**config.mk**
```make
export PLATFORM = asap7
export DESIGN_NAME = popcount_expander
export DESIGN_NICKNAME = d
export VERILOG_FILES = /design/src/rtl/popcount_expander.sv
export SDC_FILE = /design/constraint.sdc
export NUM_CORES = 1
export LEC_CHECK = 0
export ABC_CLOCK_PERIOD_IN_PS = 280
export BUFFER_PORTS_ARGS = -buffer_cell BUFx2_ASAP7_75t_R
export CAP_MARGIN = 20
export CORE_MARGIN = 2.5
export CORE_UTILIZATION = 47
export CORNER = TC
export DETAILED_ROUTE_END_ITERATION = 7
export GPL_TIMING_DRIVEN = 1
export PLACE_DENSITY = 0.81
export SETUP_SLACK_MARGIN = 2.0
export SLEW_MARGIN = 0
export SYNTH_ARGS = -nofsm -noshare
export SYNTH_HDL_FRONTEND = slang
export SYNTH_SLANG_ARGS = --single-unit
```
**constraint.sdc**
```tcl
# times in ps, capacitances in fF
create_clock -name clk_i -period 280 [get_ports clk_i]
set_clock_uncertainty 15 [all_clocks]
set_input_delay 56 -clock clk_i [delete_from_list [all_inputs] [get_ports clk_i]]
set_output_delay 56 -clock clk_i [all_outputs]
set_load 1 [all_outputs]
```
**src/rtl/popcount_expander.sv**
```systemverilog
// Expands a ones count into a WIDTH-bit serial thermometer word: count ones first, then zeros.
// One word per WIDTH cycles at full throughput; the next count is accepted on the last beat.
//
// state | meaning
// IDLE  | no word in flight, ready for a count
// SEND  | emitting beat r_idx of the current word
module popcount_expander #(
  parameter  int WIDTH = 8,
  localparam int CNTW  = $clog2(WIDTH) + 2
) (
  input  logic            clk_i,
  input  logic            srst_i,
  input  logic            data_val_i,
  input  logic [CNTW-1:0] data_i,
  output logic            ready_o,
  output logic            ser_data_o,
  output logic            ser_val_o,
  output logic            start_o,
  output logic            last_o,
  output logic            ovf_o
);

  localparam int IW = $clog2(WIDTH);
  localparam logic [IW-1:0]   LAST_IDX = IW'(WIDTH - 1);
  localparam logic [CNTW-1:0] MAX_CNT  = CNTW'(WIDTH);

  typedef enum logic {IDLE, SEND} state_t;

  state_t          r_state;
  logic [IW-1:0]   r_idx;
  logic [CNTW-1:0] r_cnt;
  logic            r_ovf;
  logic            r_ser_data;
  logic            r_ser_val;
  logic            r_start;
  logic            r_last;
  logic            r_ovf_pulse;

  state_t          w_state_nxt;
  logic [IW-1:0]   w_idx_nxt;
  logic [CNTW-1:0] w_cnt_nxt;
  logic            w_ovf_nxt;
  logic            w_last_beat;
  logic            w_accept;
  logic            w_over;
  logic [CNTW-1:0] w_clamped;

  assign w_last_beat = (r_state == SEND) && (r_idx == LAST_IDX);
  // Ready must drop during reset even though the state register has not cleared yet.
  assign ready_o     = !srst_i && ((r_state == IDLE) || w_last_beat);
  assign w_accept    = data_val_i && ready_o;
  assign w_over      = (data_i > MAX_CNT);
  assign w_clamped   = w_over ? MAX_CNT : data_i;

  always_comb begin
    w_state_nxt = r_state;
    w_idx_nxt   = r_idx;
    w_cnt_nxt   = r_cnt;
    w_ovf_nxt   = r_ovf;
    case (r_state)
      IDLE: begin
        if (w_accept) begin
          w_state_nxt = SEND;
          w_idx_nxt   = '0;
          w_cnt_nxt   = w_clamped;
          w_ovf_nxt   = w_over;
        end
      end
      SEND: begin
        if (w_last_beat) begin
          w_idx_nxt = '0;
          if (w_accept) begin
            w_cnt_nxt = w_clamped;
            w_ovf_nxt = w_over;
          end else begin
            w_state_nxt = IDLE;
          end
        end else begin
          w_idx_nxt = r_idx + 1'b1;
        end
      end
      default: begin
        w_state_nxt = IDLE;
        w_idx_nxt   = '0;
      end
    endcase
  end

  // Output beats are decoded from the next-state values so they are true flops.
  always_ff @(posedge clk_i) begin
    if (srst_i) begin
      r_state     <= IDLE;
      r_idx       <= '0;
      r_cnt       <= '0;
      r_ovf       <= 1'b0;
      r_ser_data  <= 1'b0;
      r_ser_val   <= 1'b0;
      r_start     <= 1'b0;
      r_last      <= 1'b0;
      r_ovf_pulse <= 1'b0;
    end else begin
      r_state     <= w_state_nxt;
      r_idx       <= w_idx_nxt;
      r_cnt       <= w_cnt_nxt;
      r_ovf       <= w_ovf_nxt;
      r_ser_val   <= (w_state_nxt == SEND);
      r_ser_data  <= (w_state_nxt == SEND) && (CNTW'(w_idx_nxt) < w_cnt_nxt);
      r_start     <= (w_state_nxt == SEND) && (w_idx_nxt == '0);
      r_last      <= (w_state_nxt == SEND) && (w_idx_nxt == LAST_IDX);
      r_ovf_pulse <= (w_state_nxt == SEND) && w_ovf_nxt && (w_idx_nxt == '0);
    end
  end

  assign ser_data_o = r_ser_data;
  assign ser_val_o  = r_ser_val;
  assign start_o    = r_start;
  assign last_o     = r_last;
  assign ovf_o      = r_ovf_pulse;

endmodule
```
## After elaboration in Yosys (flattened, before gate mapping)

Cells that the tools add are included.

| storage, ports and cells | value |
|---|---|
| bits in registers | 14 |
| output and inout bits | 6 |
| input bits | 8 |

| cells by class | value |
|---|---|
| bitwise logic cells | 1 |
| muxes and demuxes | 13 |
| reduce and logical (&&, ||, !) cells | 11 |
| order comparisons | 2 |
| eq/ne operators | 2 |
| $add $sub $neg | 1 |

Operators with widths:

| kind | number |
|---|---|
| 5-bit two-way mux | 3 |
| 5-bit one-hot mux with 2 select lines | 1 |
| 1-bit logical AND | 8 |
| 3-bit equality test, second input constant | 2 |
| 3-bit two-way mux | 2 |
| 3-bit one-hot mux with 2 select lines | 1 |
| 5-bit by 4-bit > comparator with 1-bit output, second input constant | 1 |
| 3-bit by 5-bit less-than comparator with 1-bit output | 1 |
| 1-bit two-way mux | 4 |
| 1-bit one-hot mux with 2 select lines | 2 |
| 3-bit by 1-bit adder with 3-bit output, second input constant | 1 |
| 3-bit logical NOT | 1 |
| 1-bit logical NOT | 1 |
| 1-bit logical OR | 1 |
| 1-bit inverter | 1 |

## Depth between registers and ports, before layout

Gate-level depths: netlist of the first run.

| logic depth | value |
|---|---|
| word-level depth | 10 |
| depth in mapped cells | 7 |
| mapped depth without buffers | 6 |

## Least setup slack after synthesis of the first run

OpenSTA, ideal clock, no wires.

| path | value |
|---|---|
| path type | flip-flop to flip-flop |
| start point | register r_idx[0] |
| end point | register r_ser_data, in the netlist ser_data_o |
| arrival time | 261.0 ps |
| setup slack | -1.7 ps |
| setup time | 5.7 ps |
| cell stages (with the launch flop) | 8 |
| data required time | 259.3 ps |
| buffers on the path | 1 |
| cell sequence | DFFHQNx1 > BUFx6f > OR3x1 > AO211x2 > AO22x2 > AO32x1 > OA211x2 > OA21x2 |

| on the way | value |
|---|---|
| word-level cells in the longest chain between the ends | 10 |
| elaborated cells on any way between the ends | 17 |

RTL lines:

| element | line | RTL |
|---|---|---|
| start, declared | 30 | `logic [IW-1:0] r_idx;` |
| start signal, assigned | 103 | `r_idx <= w_idx_nxt;` |
| 3-bit equality test | 48 | `assign w_last_beat = (r_state == SEND) && (r_idx == LAST_IDX);` |
| 1-bit logical AND | 48 |  |
| 1-bit logical OR | 50 | `assign ready_o = !srst_i && ((r_state == IDLE) \|\| w_last_beat);` |
| 1-bit logical AND | 50 |  |
| 1-bit logical AND | 51 | `assign w_accept = data_val_i && ready_o;` |
| 5-bit two-way mux | 62, 72 |  |
| 5-bit two-way mux | 70 | `if (w_last_beat) begin` |
| 5-bit one-hot mux with 2 select lines | 60 | `case (r_state)` |
| 3-bit by 5-bit less-than comparator with 1-bit output | 107 | `r_ser_data <= (w_state_nxt == SEND) && (CNTW'(w_idx_nxt) < w_cnt_nxt);` |
| 1-bit logical AND * | 107 |  |
| end signal, assigned | 107 |  |
| end, declared | 33 | `logic r_ser_data;` |

Every way passes the cells marked *; elsewhere a longest branch is shown, timed or not.
A chain may end at the register's enable or synchronous reset.

## Final worst setup path of the first run

Ends and elaborated chain as after synthesis.

==> qor.yml, run 1 <==
run_status:
  status: "finished clean"
synthesis:
  synth_area_leaders: "DFFHQNx1 42%, AOI21x1 7.8%, INVx1 6.3%"
  synth_cells: 70
  synth_fp_nets: 78
  ys_seq_area_share_pct: 42.00
  avgSynthCellArea_sq_um: 0.1289
  ys_types: 23
  syn_area_sq_um: 9.025
  synth_top_area_share_pct: 42.00
  yosysTopAreaCell: "DFFHQNx1"
  yosys_most_used_dff: "DFFHQNx1"
  ys_seq_elements: 13
  yosysWarningCount: 1
  ys_async_sr_fraction_pct: 0
cells_and_area:
  final_common_cell: "BUFx2"
  fin_area_sq_um: 11.80
  antenna_cells: 0
  final-instance-count-excl-fill: 125
  nets: 104
  final_cell_mix: "17 x BUFx2, 13 x INVx1, 13 x DFFHQNx1"
  fin_util_pct: 67.42
  area_growth_pct: 30.69
  filler_cell_count: 87
  final_layout_size_suffix_gt1_share_pct: 42.11
power:
  powerDensity_nw_per_um2: 9741
  p_leak_nw: 9.984
  p_sw_share_pct: 26.67
  switchingPower_mw: 0.03064
  finalPower_mw: 0.1149
  p_comb_share_pct: 20.8
  internal_power_mw: 0.08425
  peakVddDrop_mv: 2.287
  clockPowerShare_pct: 27.7
  p_seq_share_pct: 51.5
detailed_routing:
  wl_microns: 180
  drc: 0
  firstDrtPassIters: 2
  vias_per_cell: 5.416
  drtIter0Drc: 20
  antenna_violating_nets_post_route: 0
  wl_per_cell_microns: 1.440
  dr_total_vias: 677
grt:
  grt_max_degree: 10
  overflow: 0
  grt_pass1_wl_microns: 286
  grt_pass1_vias: 660
  grt_use_total_pct: 2.582
place:
  place_area_sq_um: 11.33
  post-place-cells: 119
  dp_slack_ps: 12.95
  hpwl_microns: 149.4
  gp_congestion: 0.4670
  port_buffers: 13
floorplanning:
  fp.dieW_microns: 9.382
  core-area_sq_um: 17.50
  initial_utilization_pct: 51.58
  rows: 15
  dieArea_sq_um: 88.02
  die_h_microns: 9.382
  io_pins: 14
sta:
  rsz0062_at_grt: "no"
  max_freq_ghz: 3.663
  relSlewSlack_pct: 86.14
  min_period_over_period_pct: 97.51
  worstMarginPinSlew_ps: 44.35
  fin_ws_ps: 6.978
  hold_slack_ps: 23.31
  tns_ps: 0
  report.final.setup_viol: 0
  final_max_slew_viol_count: 0
  final.min_clock_period_ps: 273.0
  final_hold_viol_count: 0
clock_network:
  holdBufCountCts: 0
  root_buffer: "BUFx2"
  clock_path_buffers: 2
  clkLatencyLatePin_ps: 41
  clock_sinks: 13
  path_clk_slew_ps: 23
  cts_buffers: 3
  h-tree-depth: 1
  cts_tree: "done"
setup_path:
  worstPathMaxFanout: 7
  startpoint_type: "register"
  crit_family: "compound AO/OA/AOI/OAI gates"
  slowest_delay_ps: 57
  cp.buffers_inverters: 0
  required_ps: 304
  cp.arrival_ps: 297
  worstSetupPathType: "reg -> reg"
  slowest_stage: "DFFHQNx1"
  critPathCaptureType: "register"
  crit_chain: "OR3x1 -> AO211x2 -> AO22x2 -> AO32x1 -> OA211x2 -> OA21x2"
run:
  cap_violations: 0
hold_path:
  min_path_type: "in -> reg"
==> synthesized netlist by cell type (2+ instances only) <==
cell type,n
AND2x2,3
NOR2x1,3
OA211x2,4
AO21x1,4
AOI21x1,6
OR3x1,3
DFFHQNx1,13
INVx1,13
OAI21x1,3
OR4x1,2
AND4x1,2
NAND2x1,3
==> cell families after synthesis <==
kind of cell	Yosys count	synth area share (%)
simple gates	18	18.09
flops	13	42.00
compound gates	22	28.76
buf+inv	16	9.370
xor+xnor	1	1.777
==> layer usage <==
| layer | GRT usage, % | wire length (microns) |
|---|---|---|
| M3 | 5.334 | 92 |
| M6 | 0 | 0 |
| M5 | 1.451 | 11 |
| M4 | 1.574 | 17 |
| M2 | 4.249 | 58 |
| M7 | 0 | 0 |
==> power groups by stage <==
stage / clock [mW] / sequential [mW] / combinational [mW]
floorplan: 0 / 0.0615 / 0.0155
global placement: 0 / 0.0612 / 0.0233
detailed placement: 0 / 0.0613 / 0.0236
CTS: 0.0320 / 0.0591 / 0.0240
global route: 0.0340 / 0.0591 / 0.0252
finish: 0.0318 / 0.0591 / 0.0239
==> cell type report <==
class,count,area [sq um],area share [%]
Clock buffer,4,0.2916,2.472
Inverter,14,0.6269,5.315
Multi-Input combinational cell,41,4.389,37.21
Sequential cell,13,3.791,32.14
Tap cell,30,0.8748,7.417
Timing Repair Buffer,23,1.823,15.45
==> path summary, 6_finish.rpt <==
check / from / to / slack (ps) / cells after the start
max: r_idx[0] / ser_data_o / 7 / 6
min reg2reg: r_cnt[3] / r_cnt[3] / 38 / 1
max reg2reg: r_idx[0] / ser_data_o / 7 / 6
min: srst_i / r_idx[0] / 23 / 2
==> repair_timing <==
| action | 4_1_cts | 5_1_grt |
|---|---|---|
| gates cloned | 0 | 0 |
| pin swaps | 1 | 2 |
| setup endpoints to repair | 1 | 1 |
| resized for setup | 0 | 0 |
| setup buffers | 1 | 1 |
==> state kept, by name, indices dropped and copies added (netlist names) <==
register,cells
last_o,1
ovf_o,1
r_cnt,5
r_idx,3
ser_data_o,1
ser_val_o,1
start_o,1
(Power assumes the default switching activity.)
==> run 2: changes to the inputs <==
--- a/config.mk
+++ b/config.mk
@@ -8,12 +8,15 @@
 export ABC_CLOCK_PERIOD_IN_PS = 280
 export BUFFER_PORTS_ARGS = -buffer_cell BUFx2_ASAP7_75t_R
 export CAP_MARGIN = 20
+export CELL_PAD_IN_SITES_DETAIL_PLACEMENT = 1
+export CELL_PAD_IN_SITES_GLOBAL_PLACEMENT = 2
+export CORE_ASPECT_RATIO = 1.4
 export CORE_MARGIN = 2.5
-export CORE_UTILIZATION = 47
+export CORE_UTILIZATION = 30
 export CORNER = TC
 export DETAILED_ROUTE_END_ITERATION = 7
 export GPL_TIMING_DRIVEN = 1
-export PLACE_DENSITY = 0.81
+export PLACE_DENSITY = 0.8
 export SETUP_SLACK_MARGIN = 2.0
 export SLEW_MARGIN = 0
 export SYNTH_ARGS = -nofsm -noshare
==> run 2 against run 1 <==
  * Routed wire length increased by 13%
  * Cell count grew 14%
  * Combinational power is 4% higher
  * Largest power group unchanged
  * Clock power barely moved
  * Non-clock buffer count grew 2
  * Final area grew 5.4%
  * Power up 0.84%
  * Via count is 0.30% lower
==> qor.yml, run 2 (synthesized netlist as in run 1, its figures left out) <==
clock_network:
  cts_buffers: 3
  clkLatencyLatePin_ps: 42
  clock_sinks: 13
  path_clk_slew_ps: 23
  holdBufCountCts: 0
  clock_path_buffers: 2
  h-tree-depth: 1
  root_buffer: "BUFx2"
  cts_tree: "done"
grt:
  grt_pass1_vias: 711
  grt_use_total_pct: 2.402
  overflow: 0
  grt_max_degree: 9
  grt_pass1_wl_microns: 331
sta:
  hold_slack_ps: 19.41
  final.min_clock_period_ps: 271.3
  final_max_slew_viol_count: 0
  worstMarginPinSlew_ps: 41.90
  relSlewSlack_pct: 86.91
  rsz0062_at_grt: "no"
  tns_ps: 0
  fin_ws_ps: 8.661
  final_hold_viol_count: 0
  min_period_over_period_pct: 96.91
  report.final.setup_viol: 0
  max_freq_ghz: 3.685
power:
  finalPower_mw: 0.1159
  p_comb_share_pct: 21.4
  peakVddDrop_mv: 2.982
  powerDensity_nw_per_um2: 9317
  internal_power_mw: 0.08477
  p_sw_share_pct: 26.84
  switchingPower_mw: 0.03109
  p_seq_share_pct: 50.9
  p_leak_nw: 10.30
  clockPowerShare_pct: 27.7
floorplanning:
  core-area_sq_um: 28.50
  die_h_microns: 11.49
  fp.dieW_microns: 9.635
  dieArea_sq_um: 110.7
  io_pins: 14
  rows: 23
  initial_utilization_pct: 31.66
setup_path:
  worstPathMaxFanout: 6
  worstSetupPathType: "reg -> reg"
  critPathCaptureType: "register"
  rrSetupSlack_ps: 9
  crit_start: "r_idx[0]"
  required_ps: 304
  startpoint_type: "register"
  cp.arrival_ps: 295
  reg2reg_from: "r_idx[0]"
  r2r_end: "ser_data_o"
  r2r_cells: 6
hold_path:
  min_from: "srst_i"
  min_path_type: "in -> reg"
  min_to: "r_idx[0]"
  min_path_cells: 2
cells_and_area:
  max_flop_register: "r_cnt"
  fin_util_pct: 43.63
  largest_register_ffs: 5
  final_layout_size_suffix_gt1_share_pct: 43.30
  fin_area_sq_um: 12.44
  final_common_cell: "BUFx2"
  antenna_cells: 0
  reg.largest.list: "r_cnt (5), r_idx (3)"
  nets: 106
  area_growth_pct: 37.80
  final-instance-count-excl-fill: 143
  final_cell_mix: "17 x BUFx2, 13 x INVx1, 13 x DFFHQNx1"
detailed_routing:
  drtIter0Drc: 11
  wl_m2_microns: 67
  wl_per_cell_microns: 1.427
  drc: 0
  vias_per_cell: 4.720
  dr_total_vias: 675
  firstDrtPassIters: 2
  wl_m4_microns: 12
  antenna_violating_nets_post_route: 0
  wl_m3_microns: 102
  wl_microns: 204
place:
  gp_congestion: 0.4457
  dp_slack_ps: 7.716
  hpwl_microns: 168.1
  port_buffers: 13
  place_area_sq_um: 11.71
  post-place-cells: 134
run:
  cap_violations: 0
run_status:
  status: "finished clean"
run 2: changes by cell type in the layout (fill, tap and decap cells not counted), sizes merged:
| cell | change |
|---|---|
| BUF | +2 |
run 2: power groups by stage:
stage	Sequential, mW	Combinational, mW	Clock (mW)
finish	0.0590	0.0248	0.0321
global route	0.0591	0.0262	0.0347
CTS	0.0590	0.0236	0.0330
detailed placement	0.0613	0.0232	0
global placement	0.0613	0.0231	0
floorplan	0.0615	0.0155	0
run 2: final cells by class:
class / count / area, sq um
fill: 207 / 16.07
multi-input combinational: 41 / 4.389
sequential: 13 / 3.791
timing repair buffer: 25 / 1.997
tap: 46 / 1.341
inverter: 14 / 0.6269
clock buffer: 4 / 0.2916
run 2: how the worst max path moves through the flow:
stage	endpoint	slack [ps]
4_1_cts	ser_data_o	3
3_5_place_dp	ser_data_o	8
3_3_place_gp	ser_data_o	6
6_report	ser_data_o	9
5_1_grt	ser_data_o	1
2_1_floorplan	ser_data_o	2
run 2: critical path: stages, from the launching register on:
cell	delay, ps
DFFHQNx1	56
OR3x1	41
AO211x2	34
AO22x2	32
AO32x1	31
OA211x2	35
OA21x2	24
run 2: layer usage:
metal	global-route usage, %	part of all wire, %
M5	2.006	10
M4	0.9067	5.9
M6	0	0
M2	4.198	33
M7	0	0
M3	4.650	50
run 2: timing repair:
item,4_1_cts,5_1_grt
setup buffers,1,4
gates resized for setup,0,0
endpoints found under the setup margin,1,2
pin swaps,1,4
==> run 3: changes to the inputs <==
--- a/config.mk
+++ b/config.mk
@@ -6,11 +6,11 @@
 export NUM_CORES = 1
 export LEC_CHECK = 0
 export ABC_CLOCK_PERIOD_IN_PS = 280
-export BUFFER_PORTS_ARGS = -buffer_cell BUFx2_ASAP7_75t_R
+export BUFFER_PORTS_ARGS = -buffer_cell BUFx3_ASAP7_75t_R
 export CAP_MARGIN = 20
 export CELL_PAD_IN_SITES_DETAIL_PLACEMENT = 1
 export CELL_PAD_IN_SITES_GLOBAL_PLACEMENT = 2
-export CORE_ASPECT_RATIO = 1.4
+export CORE_ASPECT_RATIO = 0.8
 export CORE_MARGIN = 2.5
 export CORE_UTILIZATION = 30
 export CORNER = TC
==> run 3 against run 2 <==
  * Worst setup slack worse by 3.0 ps
  * Clock-buffer cell count unchanged
  * Sequential share of layout area grew 0.96 points
  * Clock power rose by 39%
  * Via count fell by 2.1%
  * Global-route usage down 0.27 points
  * Sequential cell count unchanged
  * Cell count decreased by 11%
  * Register-to-register slack improved by 3 ps
  * Largest power group unchanged
==> qor.yml, run 3 (synthesized netlist as in run 1, its figures left out) <==
sta:
  final.min_clock_period_ps: 274.4
  worstMarginPinSlew_ps: 51.97
  min_period_over_period_pct: 97.99
  relSlewSlack_pct: 83.76
  tns_ps: 0
  final_hold_viol_count: 0
  final_max_slew_viol_count: 0
  report.final.setup_viol: 0
  max_freq_ghz: 3.645
  rsz0062_at_grt: "yes"
  fin_ws_ps: 5.619
setup_path:
  rrSetupSlack_ps: 11
  worstSetupPathType: "reg -> out"
  cp.arrival_ps: 203
  worstPathMaxFanout: 3
  required_ps: 209
  startpoint_type: "register"
  critPathCaptureType: "output pin"
detailed_routing:
  wl_m3_microns: 85
  firstDrtPassIters: 2
  wl_microns: 190
  dr_total_vias: 661
  wl_per_cell_microns: 1.496
  drc: 0
  wl_m2_microns: 77
  antenna_violating_nets_post_route: 0
  drtIter0Drc: 14
  wl_m4_microns: 12
  vias_per_cell: 5.205
cells_and_area:
  reg.largest.list: "r_cnt (5), r_idx (3)"
  area_growth_pct: 33.60
  nets: 102
  seqCellArea_sq_um: 3.791
  fin_util_pct: 43.43
  final-instance-count-excl-fill: 127
  multi_input_area_sq_um: 4.389
  max_flop_register: "r_cnt"
  final_common_cell: "BUFx3"
  final_layout_size_suffix_gt1_share_pct: 40.86
  largest_register_ffs: 5
  filler_cell_count: 185
  final_cell_mix: "21 x BUFx3, 13 x INVx1, 13 x DFFHQNx1"
  antenna_cells: 0
floorplanning:
  core-area_sq_um: 27.76
  initial_utilization_pct: 32.51
  fp.dieW_microns: 11.13
  die_h_microns: 9.906
  dieArea_sq_um: 110.3
  rows: 17
  io_pins: 14
clock_network:
  cts_resized: 0
  h-tree-depth: 1
  cts_buffers: 3
  path_clk_slew_ps: 26
  clkLatencyLatePin_ps: 42
  root_buffer: "BUFx2"
  cts_tree: "done"
  clock_path_buffers: 2
  clock_sinks: 13
place:
  port_buffers: 13
  dp_slack_ps: 4.744
  post-place-cells: 120
  gp_congestion: 0.4574
  hpwl_microns: 159
grt:
  grt_pass1_wl_microns: 294
  grt_pass1_vias: 683
  grt_max_degree: 9
  overflow: 0
  grt_use_total_pct: 2.128
run:
  cap_violations: 0
power:
  p_leak_nw: 10.52
  peakVddDrop_mv: 1.937
  powerDensity_nw_per_um2: 10630
run_status:
  status: "finished clean"
hold_path:
  min_path_type: "in -> reg"
## run 3: cell count changes in the layout (fill, tap and decap cells not counted), sizes merged
cell,before,now
BUF,29,25
## run 3: worst max-delay path, stage by stage (launching register included)
cell	delay (ps)
DFFHQNx1	59
OR3x1	41
NAND2x1	20
AND2x2	24
BUFx3	17
## run 3: final cells by class
type                            count  share of cell area [%]
Clock buffer                        4                   3.507
Inverter                           14                   5.199
Multi-Input combinational cell     41                   36.40
Sequential cell                    13                   31.44
Tap cell                           34                   8.222
Timing Repair Buffer               21                   15.24
## run 3: per-stage QoR
step	hold WS, ps	power (mW)	area, sq um
5_1_grt	8.675	0.1315	12.06
2_1_floorplan	36.00	0.07700	9.025
4_1_cts	8.856	0.1285	11.88
6_report	11.53	0.1282	12.06
3_3_place_gp	37.43	0.08485	11.37
3_5_place_dp	38.45	0.08496	11.37
## run 3: what timing repair did
action / 4_1_cts / 5_1_grt
setup endpoints to repair: 1 / 2
hold buffers: 0 / 0
endpoints found under the hold margin: 0 / 0
pin swaps: 1 / 2
setup buffers: 1 / 2
## run 3: path summary, 6_finish.rpt
| kind | endpoint | from | cells past startpoint |
|---|---|---|---|
| min | r_idx[0] | srst_i | 2 |
| min reg2reg | r_cnt[3] | r_cnt[3] | 1 |
| max reg2reg | ser_data_o | r_idx[0] | 6 |
| max | ready_o | r_idx[0] | 4 |
## run 3: power breakdown
group          internal (mW)  switching (mW)
combinational         0.0125          0.0121
clock                 0.0259          0.0187
sequential            0.0577         0.00124
## run 3: per-layer routing
metal  GRT usage [%]  share of wire [%]
M3             3.897                 45
M2             3.930                 41
M4             1.494                6.3
M7                 0                  0
M5             1.190                7.9
M6                 0                  0
